`src/rtl/pll_lock_ctrl.sv`:
```
// pll_lock_ctrl
// Acquisition and lock sequencer for the TDC-based PLL. Every qualified TDC
// sample is reduced to an unsigned magnitude and steps the loop through
// SETTLE -> ACQUIRE -> TRACK -> LOCKED, with FAULT when acquisition times out.
// All outputs are registered and decoded from the next-state value, so they
// change on the same edge as the state and no input reaches an output
// combinationally.
//
// Handshake: valid is a one-cycle strobe that qualifies tdc in the same cycle.
// There is no backpressure. A sample is consumed only when enable=1 and the
// state is ACQUIRE, TRACK or LOCKED; otherwise it is dropped.
module pll_lock_ctrl #(
   parameter int         WIDTH         = 16,
   parameter int         SETTLE_CYCLES = 64,
   parameter int         ACQ_THRESH    = 64,
   parameter int         LOCK_THRESH   = 8,
   parameter int         UNLOCK_THRESH = 16,
   parameter int         ACQ_COUNT     = 8,
   parameter int         LOCK_COUNT    = 16,
   parameter int         UNLOCK_COUNT  = 4,
   parameter int         ACQ_TIMEOUT   = 1024,
   parameter logic [3:0] P_SHIFT_ACQ   = 4'd2,
   parameter logic [3:0] I_SHIFT_ACQ   = 4'd6,
   parameter logic [3:0] P_SHIFT_TRK   = 4'd4,
   parameter logic [3:0] I_SHIFT_TRK   = 4'd8
) (
   input  logic                    clk,
   input  logic                    ext_rst,
   input  logic                    enable,
   input  logic signed [WIDTH-1:0] tdc,
   input  logic                    valid,
   output logic                    lf_hold,
   output logic [3:0]              p_shift,
   output logic [3:0]              i_shift,
   output logic                    locked,
   output logic                    lock_lost,
   output logic                    fault,
   output logic [2:0]              state
);

   typedef enum logic [2:0] {
      ST_IDLE    = 3'd0,
      ST_SETTLE  = 3'd1,
      ST_ACQUIRE = 3'd2,
      ST_TRACK   = 3'd3,
      ST_LOCKED  = 3'd4,
      ST_FAULT   = 3'd5
   } state_t;

   // Thresholds sized to the magnitude; counts sized to the 16-bit counters.
   localparam logic [WIDTH-1:0] ACQ_TH    = WIDTH'(ACQ_THRESH);
   localparam logic [WIDTH-1:0] LOCK_TH   = WIDTH'(LOCK_THRESH);
   localparam logic [WIDTH-1:0] UNLOCK_TH = WIDTH'(UNLOCK_THRESH);
   localparam logic [15:0]      SETTLE_N  = 16'(SETTLE_CYCLES);
   localparam logic [15:0]      ACQ_N     = 16'(ACQ_COUNT);
   localparam logic [15:0]      LOCK_N    = 16'(LOCK_COUNT);
   localparam logic [15:0]      UNLOCK_N  = 16'(UNLOCK_COUNT);
   localparam logic [15:0]      TIMEOUT_N = 16'(ACQ_TIMEOUT);
   localparam logic [WIDTH-1:0] ONE_W     = {{(WIDTH-1){1'b0}}, 1'b1};

   state_t      state_q, state_d;
   logic [15:0] settle_cnt_q, settle_cnt_d;
   logic [15:0] close_cnt_q, close_cnt_d;
   logic [15:0] miss_cnt_q, miss_cnt_d;
   logic [15:0] timeout_cnt_q, timeout_cnt_d;

   logic        lf_hold_q, lf_hold_d;
   logic [3:0]  p_shift_q, p_shift_d;
   logic [3:0]  i_shift_q, i_shift_d;
   logic        locked_q, locked_d;
   logic        lock_lost_q, lock_lost_d;
   logic        fault_q, fault_d;

   logic [WIDTH-1:0] tdc_u;
   logic [WIDTH-1:0] tdc_mag;

   // Counters saturate at all-ones instead of wrapping.
   function automatic logic [15:0] sat_inc(input logic [15:0] v);
      return (v == 16'hFFFF) ? v : v + 16'd1;
   endfunction

   // Unsigned magnitude; the most-negative code maps to 2^(WIDTH-1) exactly
   // because the negation is carried out in unsigned WIDTH-bit arithmetic.
   always_comb begin
      tdc_u   = tdc;
      tdc_mag = tdc_u;
      if (tdc_u[WIDTH-1]) begin
         tdc_mag = ~tdc_u + ONE_W;
      end
   end

   // Next-state and counter update. enable=0 overrides every other transition.
   always_comb begin
      state_d       = state_q;
      settle_cnt_d  = settle_cnt_q;
      close_cnt_d   = close_cnt_q;
      miss_cnt_d    = miss_cnt_q;
      timeout_cnt_d = timeout_cnt_q;
      lock_lost_d   = 1'b0;

      if (!enable) begin
         state_d = ST_IDLE;
      end else begin
         case (state_q)
            ST_IDLE: begin
               state_d = ST_SETTLE;
            end
            ST_SETTLE: begin
               // settle_cnt holds the cycles already spent; leave on the last.
               settle_cnt_d = sat_inc(settle_cnt_q);
               if (settle_cnt_d >= SETTLE_N) begin
                  state_d = ST_ACQUIRE;
               end
            end
            ST_ACQUIRE: begin
               if (valid) begin
                  close_cnt_d   = (tdc_mag <= ACQ_TH) ? sat_inc(close_cnt_q) : 16'd0;
                  timeout_cnt_d = sat_inc(timeout_cnt_q);
                  // A sample completing both counts goes to TRACK.
                  if (close_cnt_d >= ACQ_N) begin
                     state_d = ST_TRACK;
                  end else if (timeout_cnt_d >= TIMEOUT_N) begin
                     state_d = ST_FAULT;
                  end
               end
            end
            ST_TRACK: begin
               if (valid) begin
                  if (tdc_mag > ACQ_TH) begin
                     state_d = ST_ACQUIRE;
                  end else if (tdc_mag <= LOCK_TH) begin
                     close_cnt_d = sat_inc(close_cnt_q);
                     if (close_cnt_d >= LOCK_N) begin
                        state_d = ST_LOCKED;
                     end
                  end else begin
                     close_cnt_d = 16'd0;
                  end
               end
            end
            ST_LOCKED: begin
               if (valid) begin
                  if (tdc_mag > UNLOCK_TH) begin
                     miss_cnt_d = sat_inc(miss_cnt_q);
                     if (miss_cnt_d >= UNLOCK_N) begin
                        state_d     = ST_ACQUIRE;
                        lock_lost_d = 1'b1;
                     end
                  end else begin
                     miss_cnt_d = 16'd0;
                  end
               end
            end
            ST_FAULT: begin
               state_d = ST_FAULT;
            end
            default: begin
               state_d = ST_IDLE;
            end
         endcase
      end

      // Every state entry starts all counters from zero.
      if (state_d != state_q) begin
         settle_cnt_d  = 16'd0;
         close_cnt_d   = 16'd0;
         miss_cnt_d    = 16'd0;
         timeout_cnt_d = 16'd0;
      end
   end

   // Output decode from the next state so outputs move with the state edge.
   always_comb begin
      lf_hold_d = 1'b0;
      p_shift_d = P_SHIFT_ACQ;
      i_shift_d = I_SHIFT_ACQ;
      locked_d  = 1'b0;
      fault_d   = 1'b0;
      case (state_d)
         ST_IDLE:    lf_hold_d = 1'b1;
         ST_SETTLE:  lf_hold_d = 1'b1;
         ST_ACQUIRE: lf_hold_d = 1'b0;
         ST_TRACK: begin
            p_shift_d = P_SHIFT_TRK;
            i_shift_d = I_SHIFT_TRK;
         end
         ST_LOCKED: begin
            p_shift_d = P_SHIFT_TRK;
            i_shift_d = I_SHIFT_TRK;
            locked_d  = 1'b1;
         end
         ST_FAULT: begin
            lf_hold_d = 1'b1;
            fault_d   = 1'b1;
         end
         default: lf_hold_d = 1'b1;
      endcase
   end

   // State, counter and output registers with synchronous reset.
   always_ff @(posedge clk) begin
      if (ext_rst) begin
         state_q       <= ST_IDLE;
         settle_cnt_q  <= 16'd0;
         close_cnt_q   <= 16'd0;
         miss_cnt_q    <= 16'd0;
         timeout_cnt_q <= 16'd0;
         lf_hold_q     <= 1'b1;
         p_shift_q     <= P_SHIFT_ACQ;
         i_shift_q     <= I_SHIFT_ACQ;
         locked_q      <= 1'b0;
         lock_lost_q   <= 1'b0;
         fault_q       <= 1'b0;
      end else begin
         state_q       <= state_d;
         settle_cnt_q  <= settle_cnt_d;
         close_cnt_q   <= close_cnt_d;
         miss_cnt_q    <= miss_cnt_d;
         timeout_cnt_q <= timeout_cnt_d;
         lf_hold_q     <= lf_hold_d;
         p_shift_q     <= p_shift_d;
         i_shift_q     <= i_shift_d;
         locked_q      <= locked_d;
         lock_lost_q   <= lock_lost_d;
         fault_q       <= fault_d;
      end
   end

   assign state     = state_q;
   assign lf_hold   = lf_hold_q;
   assign p_shift   = p_shift_q;
   assign i_shift   = i_shift_q;
   assign locked    = locked_q;
   assign lock_lost = lock_lost_q;
   assign fault     = fault_q;

endmodule

```
`config.mk`:
```
export PLATFORM = ihp-sg13g2
export DESIGN_NAME = pll_lock_ctrl
export DESIGN_NICKNAME = d
export VERILOG_FILES = /design/src/rtl/pll_lock_ctrl.sv
export SDC_FILE = /design/constraint.sdc
export NUM_CORES = 1
export LEC_CHECK = 0
export BUFFER_PORTS_ARGS = -buffer_cell sg13g2_buf_2
export CORE_UTILIZATION = 60
export CTS_CLUSTER_DIAMETER = 40
export DETAILED_ROUTE_END_ITERATION = 7
export PLACE_DENSITY = 0.82
export SETUP_SLACK_MARGIN = 0.1
export SLEW_MARGIN = 20
export SYNTH_ARGS = -nofsm -noshare
export SYNTH_HDL_FRONTEND = slang
export SYNTH_SLANG_ARGS = --single-unit
```
`constraint.sdc`:
```
create_clock -name clk -period 2.1 [get_ports clk]
set_input_delay 0.21 -clock clk [delete_from_list [all_inputs] [get_ports clk]]
set_output_delay 0.21 -clock clk [all_outputs]
set_load 0.03 [all_outputs]
```
==> results of run 1 <==
==> cell families (layout without fill, tap and decap cells) <==
kind of cell / after synthesis / in the layout / synth area share [%]
and+or+nand+nor: 265 / 265 / 30.0
AOI/OAI and AO/OA: 149 / 149 / 17.6
buffers and inverters: 76 / 121 / 6.82
DFF: 73 / 73 / 43.5
xor gates and xnor gates: 6 / 6 / 1.06
muxes: 4 / 4 / 0.883
other: 2 / 76 / 0.177
==> registers in the layout, summed over array words and instances, names as in the netlist <==
register	flops
settle_cnt_q	16
lf_hold	1
locked	1
p_shift	1
timeout_cnt_q	16
miss_cnt_q	16
lock_lost	1
close_cnt_q	16
fault	1
state	3
i_shift	1
==> area by class of cell <==
class / instances / area share, %
Tie cell: 76 / 5.86
Clock buffer: 17 / 4.16
Clock inverter: 7 / 0.405
Multi-Input combinational cell: 424 / 43.5
Sequential cell: 73 / 38.0
Inverter: 28 / 1.62
Timing Repair Buffer: 69 / 6.45
==> routing by layer <==
metal / vias up / wire length, microns / share of wire, %
Metal1: 2228 / - / -
Metal2: 1855 / 8340 / 58
Metal3: 144 / 5300 / 37
Metal4: 0 / 618 / 4.3
Metal5: - / 0 / 0
==> final timing paths <==
path	slack, ps	cells after the start	endpoint	start
worst max register to register	240	10	settle_cnt_q[10]$_SDFFE_PP0P_	settle_cnt_q[8]$_SDFFE_PP0P_
worst max-delay path	240	10	settle_cnt_q[10]$_SDFFE_PP0P_	settle_cnt_q[8]$_SDFFE_PP0P_
worst min-delay path	40	2	lock_lost$_SDFF_PP0_	ext_rst
worst min register to register	310	2	timeout_cnt_q[9]$_SDFFE_PP0P_	timeout_cnt_q[9]$_SDFFE_PP0P_
==> critical path: stages (launching register included) <==
cell and delay, ps:
dfrbpq_1 220, nor4_2 170, nand3_1 180, o21ai_1 170, a21oi_1 90, o21ai_1 80, mux2_1 200, or4_1 260
buf_4 110, buf_1 140, nor3_2 100
==> report_power, final <==
| part | switching, mW | internal (mW) | total (mW) |
|---|---|---|---|
| logic | 0.0642 | 0.0306 | 0.0949 |
| clock network | 0.388 | 0.583 | 0.972 |
| registers | 0.00179 | 1.88 | 1.88 |
| total | 0.455 | 2.49 | 2.94 |
==> timing repair <==
| action | in CTS | in global routing |
|---|---|---|
| resized for setup | 0 | 5 |
| endpoints found under the setup margin | 0 | 50 |
| hold buffers | 0 | 0 |
| setup buffers | 0 | 3 |
==> per-stage QoR <==
step	util, %	worst slack (ps)	total power [mW]
CTS	70.7	157	2.96
global route	71.2	100	3.03
floorplan	-	248	1.96
finish	71.2	245	2.94
detailed placement	67.5	14.0	1.99
global placement	67.5	91.4	1.99
==> Yosys cell counts <==
master and instances:
tielo 1, a22oi_1 18, nand4_1 16, nand2_1 47, dfrbpq_1 73, nor3_1 13, a21o_1 8, and4_1 9
a21oi_1 50, nor2b_1 12, or4_1 3, nor2_1 67, xnor2_1 3, a221oi_1 6, nand2b_1 5, xor2_1 3
or2_1 2, or3_1 2, buf_4 6, nor4_1 17, buf_8 1, nand3b_1 5, and3_1 12, inv_1 28
and2_1 22, tiehi 1, nor3_2 9, o21ai_1 67, and3_2 2, mux2_1 4, nand3_1 22, buf_1 41
==> out/metrics.cfg, run 1 <==
[final_layout]
final_area_sq_um = 9420
final_cell_mix = dfrbpq_1 (73), tiehi (73), o21ai_1 (67)
drive_gt1_share_pct = 10.5
multi_input_area_sq_um = 4100
diodes = 0
final-seq-area_sq_um = 3580
areaGrowthSynthToFinish_pct = 14.5
layout.cells.non_filler = 694
n_fill_cell = 636
nets = 709

[status]
outcome = finished with violations
violations = fanout limit

[grt]
grt-busiest-layer = Metal2
grt_max_degree = 17
antenna_found_initial = 0
grt.overflow.total = 0
grt_use_metal3_pct = 11.1
grt_pass1_wl_microns = 23700
grt_pass1_vias = 4010
grtUsagemetal4_pct = 0.0786
grtUsageTotal_pct = 8.47
grtUsagemetal2_pct = 24.4

[detailed_routing]
remaining_drc_errors = 0
dr.pass1.iters = 5
routedWlPerCell_microns = 20.5
ant_nets = 0
num_vias = 4227
routed_wl_microns = 14300
vias_per_cell = 6.09
drt_iter0_markers = 331

[critical_path]
worstSetupPathType = flip-flop to flip-flop
path_max_fanout = 7
endpoint_kind = flip-flop
startpoint_type = flip-flop
critPathRequiredTime_ps = 2300
cp.arrival_ps = 2060

[sta]
relSlewSlack_pct = 85.2
fanout_violations = 1
finalHoldViolCount = 0
drv_slew = 0
period_needed_ps = 1860
max_freq_mhz = 539
finalSetupViolCount = 0
tightest_slew_ps = 372
finClkSkew_ps = 5.22
grt_setup_unrepaired = false
tns_ps = 0
fin_crit_sh_pct = 88.4
fin_hold_ws_ps = 35.9

[clocking]
clk_latency_ps = 330
clk_pin_slew_ps = 40
cts_buffers = 17
htreeDepth = 4
cts_tree = built
root_buffer = buf_4
clk_path_buf_depth = 2
clkSinkCount = 73

[synth]
yosysTopAreaCell = dfrbpq_1
synth_warnings = 1
ys_seq_area_share_pct = 43.5
ys_types = 32
synthCells = 575
synth.top_cell.area_share_pct = 43.5
synth_seq_cells = 73
netlist_top_cells_area = dfrbpq_1 (44%), o21ai_1 (7.4%), nor2_1 (5.9%), a21oi_1 (5.5%), nand2_1 (4.1%)
synth_area_per_cell_sq_um = 14.3
syn_area_sq_um = 8220

[placed_design]
place_area_sq_um = 8930
hpwl_microns = 10800
dp_cells = 667
io_buffers = 31
place_congestion = 0.485

[die]
core-area_sq_um = 13200
dieHeight_microns = 152
die_area_sq_um = 23100
start_util_pct = 62.2
n_tap_cell = 0
die_x_microns = 152
ios = 35
std_cell_rows = 30

[pwr]
leakagePower_nw = 282
ir_drop_uv = 3630
power_density_nw_per_um2 = 313

[job]
maxCapViolCount = 0

[worst_hold_path]
hold_path_class = input port to flip-flop

Power figures use the tool's default switching activity.
==> run 2: changes to the inputs <==
Settings changed: CORE_UTILIZATION 60 to 45, PLACE_DENSITY 0.82 to 0.65.
==> run 2 against run 1 <==
Effect of this change:
- the flow still finishes with violations (fanout limit)
- sequential share of layout area grew 0.21 points
- critical path type unchanged
- critical path depth shrank 2
- flip-flop and latch count is the same
- non-clock buffer count shrank 2
- routed wire length grew 2.7%
==> out/metrics.cfg, run 2 (same netlist as run 1, synthesis figures left out) <==
[sta]
max_freq_mhz = 529  ; was 539 MHz
tightest_slew_ps = 333  ; was 372 ps
fin_crit_sh_pct = 90.0  ; was 88.4%
finalSetupViolCount = 0  ; unchanged
finalHoldViolCount = 0  ; unchanged
finClkSkew_ps = 5.39  ; was 5.22 ps
period_needed_ps = 1890  ; was 1860 ps
setup_ws_ps = 209  ; was 245 ps
grt_setup_unrepaired = false  ; unchanged
relSlewSlack_pct = 86.7  ; was 85.2%
tns_ps = 0  ; unchanged
drv_slew = 0  ; unchanged
fanout_violations = 1  ; unchanged

[grt]
grt_pass1_vias = 4163  ; was 4010
grt_pass1_wl_microns = 24700  ; was 23700 microns
grt_max_degree = 17  ; unchanged
antenna_found_initial = 0  ; unchanged
grt.overflow.total = 0  ; unchanged
grtUsageTotal_pct = 7.20  ; was 8.47%

[clocking]
htreeDepth = 4  ; unchanged
cts_tree = built  ; unchanged
cts_setup_buffers = 0  ; unchanged
root_buffer = buf_4  ; unchanged
clk_path_buf_depth = 2  ; unchanged
clk_pin_slew_ps = 30  ; was 40 ps
clkSinkCount = 73  ; unchanged
clk_latency_ps = 330  ; about the same
cts_buffers = 17  ; unchanged

[die]
die_x_microns = 170  ; was 152 microns
die_area_sq_um = 29000  ; was 23100 sq um
std_cell_rows = 35  ; was 30
n_tap_cell = 0  ; unchanged
core-area_sq_um = 17800  ; was 13200 sq um
ios = 35  ; unchanged
start_util_pct = 46.1  ; was 62.2%
dieHeight_microns = 170  ; was 152 microns

[status]
violations = fanout limit  ; unchanged
outcome = finished with violations  ; unchanged

[final_layout]
final-seq-area_sq_um = 3580  ; unchanged
multi_input_area_sq_um = 4090  ; was 4100 sq um
drive_gt1_share_pct = 9.54  ; was 10.5%
nets = 707  ; was 709
final_cell_mix = dfrbpq_1 (73), tiehi (73), o21ai_1 (67), nor2_1 (67), a21oi_1 (50)  ; was dfrbpq_1 (73), tiehi (73), o21ai_1 (67)
n_fill_cell = 1072  ; was 636
areaGrowthSynthToFinish_pct = 13.9  ; was 14.5%
diodes = 0  ; unchanged

[critical_path]
critPathRequiredTime_ps = 2310  ; was 2300 ps
cp.arrival_ps = 2100  ; was 2060 ps
worstSetupPathType = flip-flop to flip-flop  ; unchanged
critPathLaunch = miss_cnt_q[0]$_SDFFE_PP0P_  ; was settle_cnt_q[8]$_SDFFE_PP0P_
endpoint_kind = flip-flop  ; unchanged
r2r-start = miss_cnt_q[0]$_SDFFE_PP0P_  ; was settle_cnt_q[8]$_SDFFE_PP0P_
path_max_fanout = 7  ; unchanged
startpoint_type = flip-flop  ; unchanged

[placed_design]
hpwl_microns = 11400  ; was 10800 microns
place_congestion = 0.447  ; was 0.485
dp_slack_ps = -5.59  ; was 14.0 ps
io_buffers = 31  ; unchanged

[detailed_routing]
routedWlPerCell_microns = 21.1  ; was 20.5 microns
dr.pass1.iters = 4  ; was 5
num_vias = 4178  ; was 4227
routed_wl_microns = 14600  ; was 14300 microns
vias_per_cell = 6.04  ; was 6.09
drt_iter0_markers = 318  ; was 331
ant_nets = 0  ; unchanged
remaining_drc_errors = 0  ; unchanged

[pwr]
power_density_nw_per_um2 = 313  ; about the same
leakagePower_nw = 556  ; was 282 nW
ir_drop_uv = 6020  ; was 3630 uV

[worst_hold_path]
hp-start = ext_rst  ; unchanged
hold_path_class = input port to flip-flop  ; unchanged

[job]
maxCapViolCount = 0  ; unchanged

run 2: cell count changes in the layout (fill, tap and decap cells not counted), sizes merged:
cell / delta
buf: -2
run 2: power by group:
part	internal [mW]	total, mW	switching, mW
clock network	0.583	0.966	0.382
logic	0.0281	0.0915	0.0633
registers	1.88	1.88	0.00170
run 2: critical path: stages (launching register included):
cell and delay (ps):
dfrbpq_1 240, and3_2 180, and4_1 230, and3_1 220, nand4_1 240, nor2_1 220
nand4_1 210, mux2_1 170, nor3_2 60
run 2: worst paths after layout:
kind | end | slack, ps | depth (start not counted)
worst max-delay path | miss_cnt_q[14]$_SDFFE_PP0P_ | 210 | 8
worst min-delay path | lock_lost$_SDFF_PP0_ | 50 | 2
worst max register to register | miss_cnt_q[14]$_SDFFE_PP0P_ | 210 | 8
worst min register to register | timeout_cnt_q[9]$_SDFFE_PP0P_ | 310 | 2
run 2: timing repair:
| action | CTS | global route |
|---|---|---|
| endpoints found under the setup margin | 0 | 51 |
| gates resized for setup | 0 | 2 |
| hold buffers | 0 | 0 |
run 2: routing by layer:
metal	track usage (%)	vias to the layer above	part of all wire [%]	routed length [microns]
Metal3	10.3	91	39	5760
Metal2	19.5	1852	57	8350
Metal1	-	2235	-	-
Metal4	0	0	3.6	520
Metal5	0	-	0	0
run 2: area by class of cell:
class                           count  area share, %
Multi-Input combinational cell    424           43.6
Sequential cell                    73           38.2
Timing Repair Buffer               67           6.06
Tie cell                           76           5.89
Clock buffer                       17           4.18
Inverter                           28           1.63
Clock inverter                      7          0.407
run 2: metrics by stage:
step | std cells | util, % | area [sq um] | hold WS (ps) | power, mW
floorplan | 649 | - | 8760 | 271 | 1.96
global placement | 668 | 50.0 | 8920 | 294 | 1.98
detailed placement | 668 | 50.0 | 8920 | 291 | 1.99
CTS | 692 | 52.4 | 9350 | 27.6 | 2.96
global route | 692 | 52.5 | 9370 | 31.6 | 3.03
finish | 692 | 52.5 | 9370 | 51.4 | 2.93
==> run 3: changes to the inputs <==
Settings changed: ABC_CLOCK_PERIOD_IN_PS from default to 2180.
Clock period 2.1 ns to 2.18 ns, I/O delays scaled along.
==> run 3 against run 2 <==
Effect of this change:
- the run still ends with fanout limit unresolved
- clock-buffer cell count is the same
- core utilization decreased by 0.081 points
- first-iteration DRC count decreased by 15%
- sequential power is 4% lower
- via count increased by 0.53%
- critical path depth unchanged
- critical path type unchanged
==> out/metrics.cfg, run 3 (same netlist as run 1, synthesis figures left out) <==
[pwr]
seqPwrFrac_pct = 64.0  ; about the same
comb_power_share_pct = 3.1  ; about the same
swShare_pct = 15.1  ; was 15.2%
leakagePower_nw = 561  ; was 556 nW
ir_drop_uv = 2260  ; was 6020 uV
intPower_mw = 2.40  ; was 2.49 mW
power_density_nw_per_um2 = 302  ; was 313 nW/um^2
switching_power_mw = 0.428  ; was 0.447 mW
p_clk_share_pct = 32.9  ; about the same

[die]
die_area_sq_um = 29000  ; unchanged
start_util_pct = 46.1  ; unchanged
n_tap_cell = 0  ; unchanged
core-area_sq_um = 17800  ; unchanged
ios = 35  ; unchanged
dieHeight_microns = 170  ; unchanged
die_x_microns = 170  ; unchanged
std_cell_rows = 35  ; unchanged

[sta]
grt_setup_unrepaired = false  ; unchanged
finalSetupViolCount = 0  ; unchanged
drv_slew = 0  ; unchanged
fin_crit_sh_pct = 86.6  ; was 90.0%
tns_ps = 0  ; unchanged
period_needed_ps = 1890  ; about the same
max_freq_mhz = 530  ; was 529 MHz
relSlewSlack_pct = 84.8  ; was 86.7%
fanout_violations = 1  ; unchanged
setup_ws_ps = 293  ; was 209 ps
finClkSkew_ps = 7.52  ; was 5.39 ps
tightest_slew_ps = 381  ; was 333 ps
finalHoldViolCount = 0  ; unchanged

[grt]
grt-busiest-layer = Metal2  ; unchanged
grtUsagemetal4_pct = 0  ; unchanged
grt_max_degree = 17  ; unchanged
grtUsagemetal2_pct = 18.6  ; was 19.5%
grt_use_metal3_pct = 9.83  ; was 10.3%
grtUsageTotal_pct = 6.87  ; was 7.20%
antenna_found_initial = 0  ; unchanged
grt_pass1_vias = 4052  ; was 4163
grt_pass1_wl_microns = 23500  ; was 24700 microns
grt.overflow.total = 0  ; unchanged

[placed_design]
place_congestion = 0.448  ; was 0.447
io_buffers = 31  ; unchanged
hpwl_microns = 10900  ; was 11400 microns
dp_slack_ps = 20.4  ; was -5.59 ps
dp_cells = 666  ; was 668

[clocking]
clk_pin_slew_ps = 30  ; about the same
htreeDepth = 4  ; unchanged
cts_setup_buffers = 0  ; unchanged
cts_resized = 0  ; unchanged
holdBufCountCts = 0  ; unchanged
clk_latency_ps = 340  ; was 330 ps
root_buffer = buf_4  ; unchanged
cts_tree = built  ; unchanged
cts_buffers = 17  ; unchanged
clk_path_buf_depth = 2  ; unchanged
clkSinkCount = 73  ; unchanged

[final_layout]
final_cell_mix = dfrbpq_1 (73), tiehi (73), o21ai_1 (67), nor2_1 (67), a21oi_1 (50)  ; unchanged
diodes = 0  ; unchanged
n_fill_cell = 1058  ; was 1072
fin_util_pct = 52.4  ; was 52.5%
layout.cells.non_filler = 690  ; was 692
areaGrowthSynthToFinish_pct = 13.7  ; was 13.9%
nets = 705  ; was 707
drive_gt1_share_pct = 9.57  ; was 9.54%

[job]
maxCapViolCount = 0  ; unchanged

[status]
violations = fanout limit  ; unchanged
outcome = finished with violations  ; unchanged

[detailed_routing]
num_vias = 4200  ; was 4178
vias_per_cell = 6.09  ; was 6.04
drt_iter0_markers = 269  ; was 318
ant_nets = 0  ; unchanged
dr.pass1.iters = 4  ; unchanged
routed_wl_microns = 14200  ; was 14600 microns
routedWlPerCell_microns = 20.6  ; was 21.1 microns
remaining_drc_errors = 0  ; unchanged

[critical_path]
critPathRequiredTime_ps = 2380  ; was 2310 ps
worstSetupPathType = flip-flop to flip-flop  ; unchanged
startpoint_type = flip-flop  ; unchanged
ff2ff_setup_slack_ps = 290  ; was 210 ps
path_max_fanout = 7  ; unchanged
reg2reg_depth = 8  ; unchanged
endpoint_kind = flip-flop  ; unchanged
cp.arrival_ps = 2090  ; was 2100 ps

[worst_hold_path]
hold_path_class = input port to flip-flop  ; unchanged
min_path_cells = 2  ; unchanged

-- run 3: changes by cell type in the layout (fill, tap and decap cells not counted) --
cell,change
nor4_2,-1
nor3_2,-1
buf_8,+1
buf_1,-4
nor3_1,+1
buf_2,+1
nor4_1,+1
-- run 3: final timing paths --
kind,end,start
min reg2reg,timeout_cnt_q[9]$_SDFFE_PP0P_,timeout_cnt_q[9]$_SDFFE_PP0P_
max reg2reg,miss_cnt_q[8]$_SDFFE_PP0P_,miss_cnt_q[0]$_SDFFE_PP0P_
max,miss_cnt_q[8]$_SDFFE_PP0P_,miss_cnt_q[0]$_SDFFE_PP0P_
min,lock_lost$_SDFF_PP0_,ext_rst
-- run 3: area by class of cell --
cell class                 count  area (sq um)  area share [%]
multi-input combinational    424          4070            43.5
sequential                    73          3580            38.2
timing repair buffer          65           572            6.11
tie                           76           552            5.90
clock buffer                  17           392            4.19
inverter                      28           152            1.63
clock inverter                 7          38.1           0.407
-- run 3: metrics by stage --
step	total power, mW	cell area, sq um	hold slack [ps]
global placement	1.91	8920	292
CTS	2.85	9350	24.5
detailed placement	1.91	8920	296
floorplan	1.89	8760	273
global route	2.92	9350	19.9
finish	2.82	9350	46.9
-- run 3: critical path: stages (launching register included) --
cell and delay [ps]:
dfrbpq_1 240, and3_2 190, and4_1 230, and3_1 220, nand4_1 230, nor2_1 310
nand3b_1 150, a21oi_1 100, nor3_2 100
-- run 3: routing by layer --
metal	routed length (microns)	part of all wire (%)
Metal2	7860	55
Metal3	5690	40
Metal4	646	4.5
Metal5	22	0.15
-- run 3: power groups by stage --
| stage | clock network [mW] | logic, mW | registers, mW |
|---|---|---|---|
| after detailed placement | 0 | 0.0861 | 1.83 |
| after global placement | 0 | 0.0840 | 1.83 |
| after global routing | 1.01 | 0.101 | 1.81 |
| final | 0.928 | 0.0885 | 1.81 |
| after floorplan | 0 | 0.0609 | 1.83 |
| after CTS | 0.955 | 0.0864 | 1.81 |
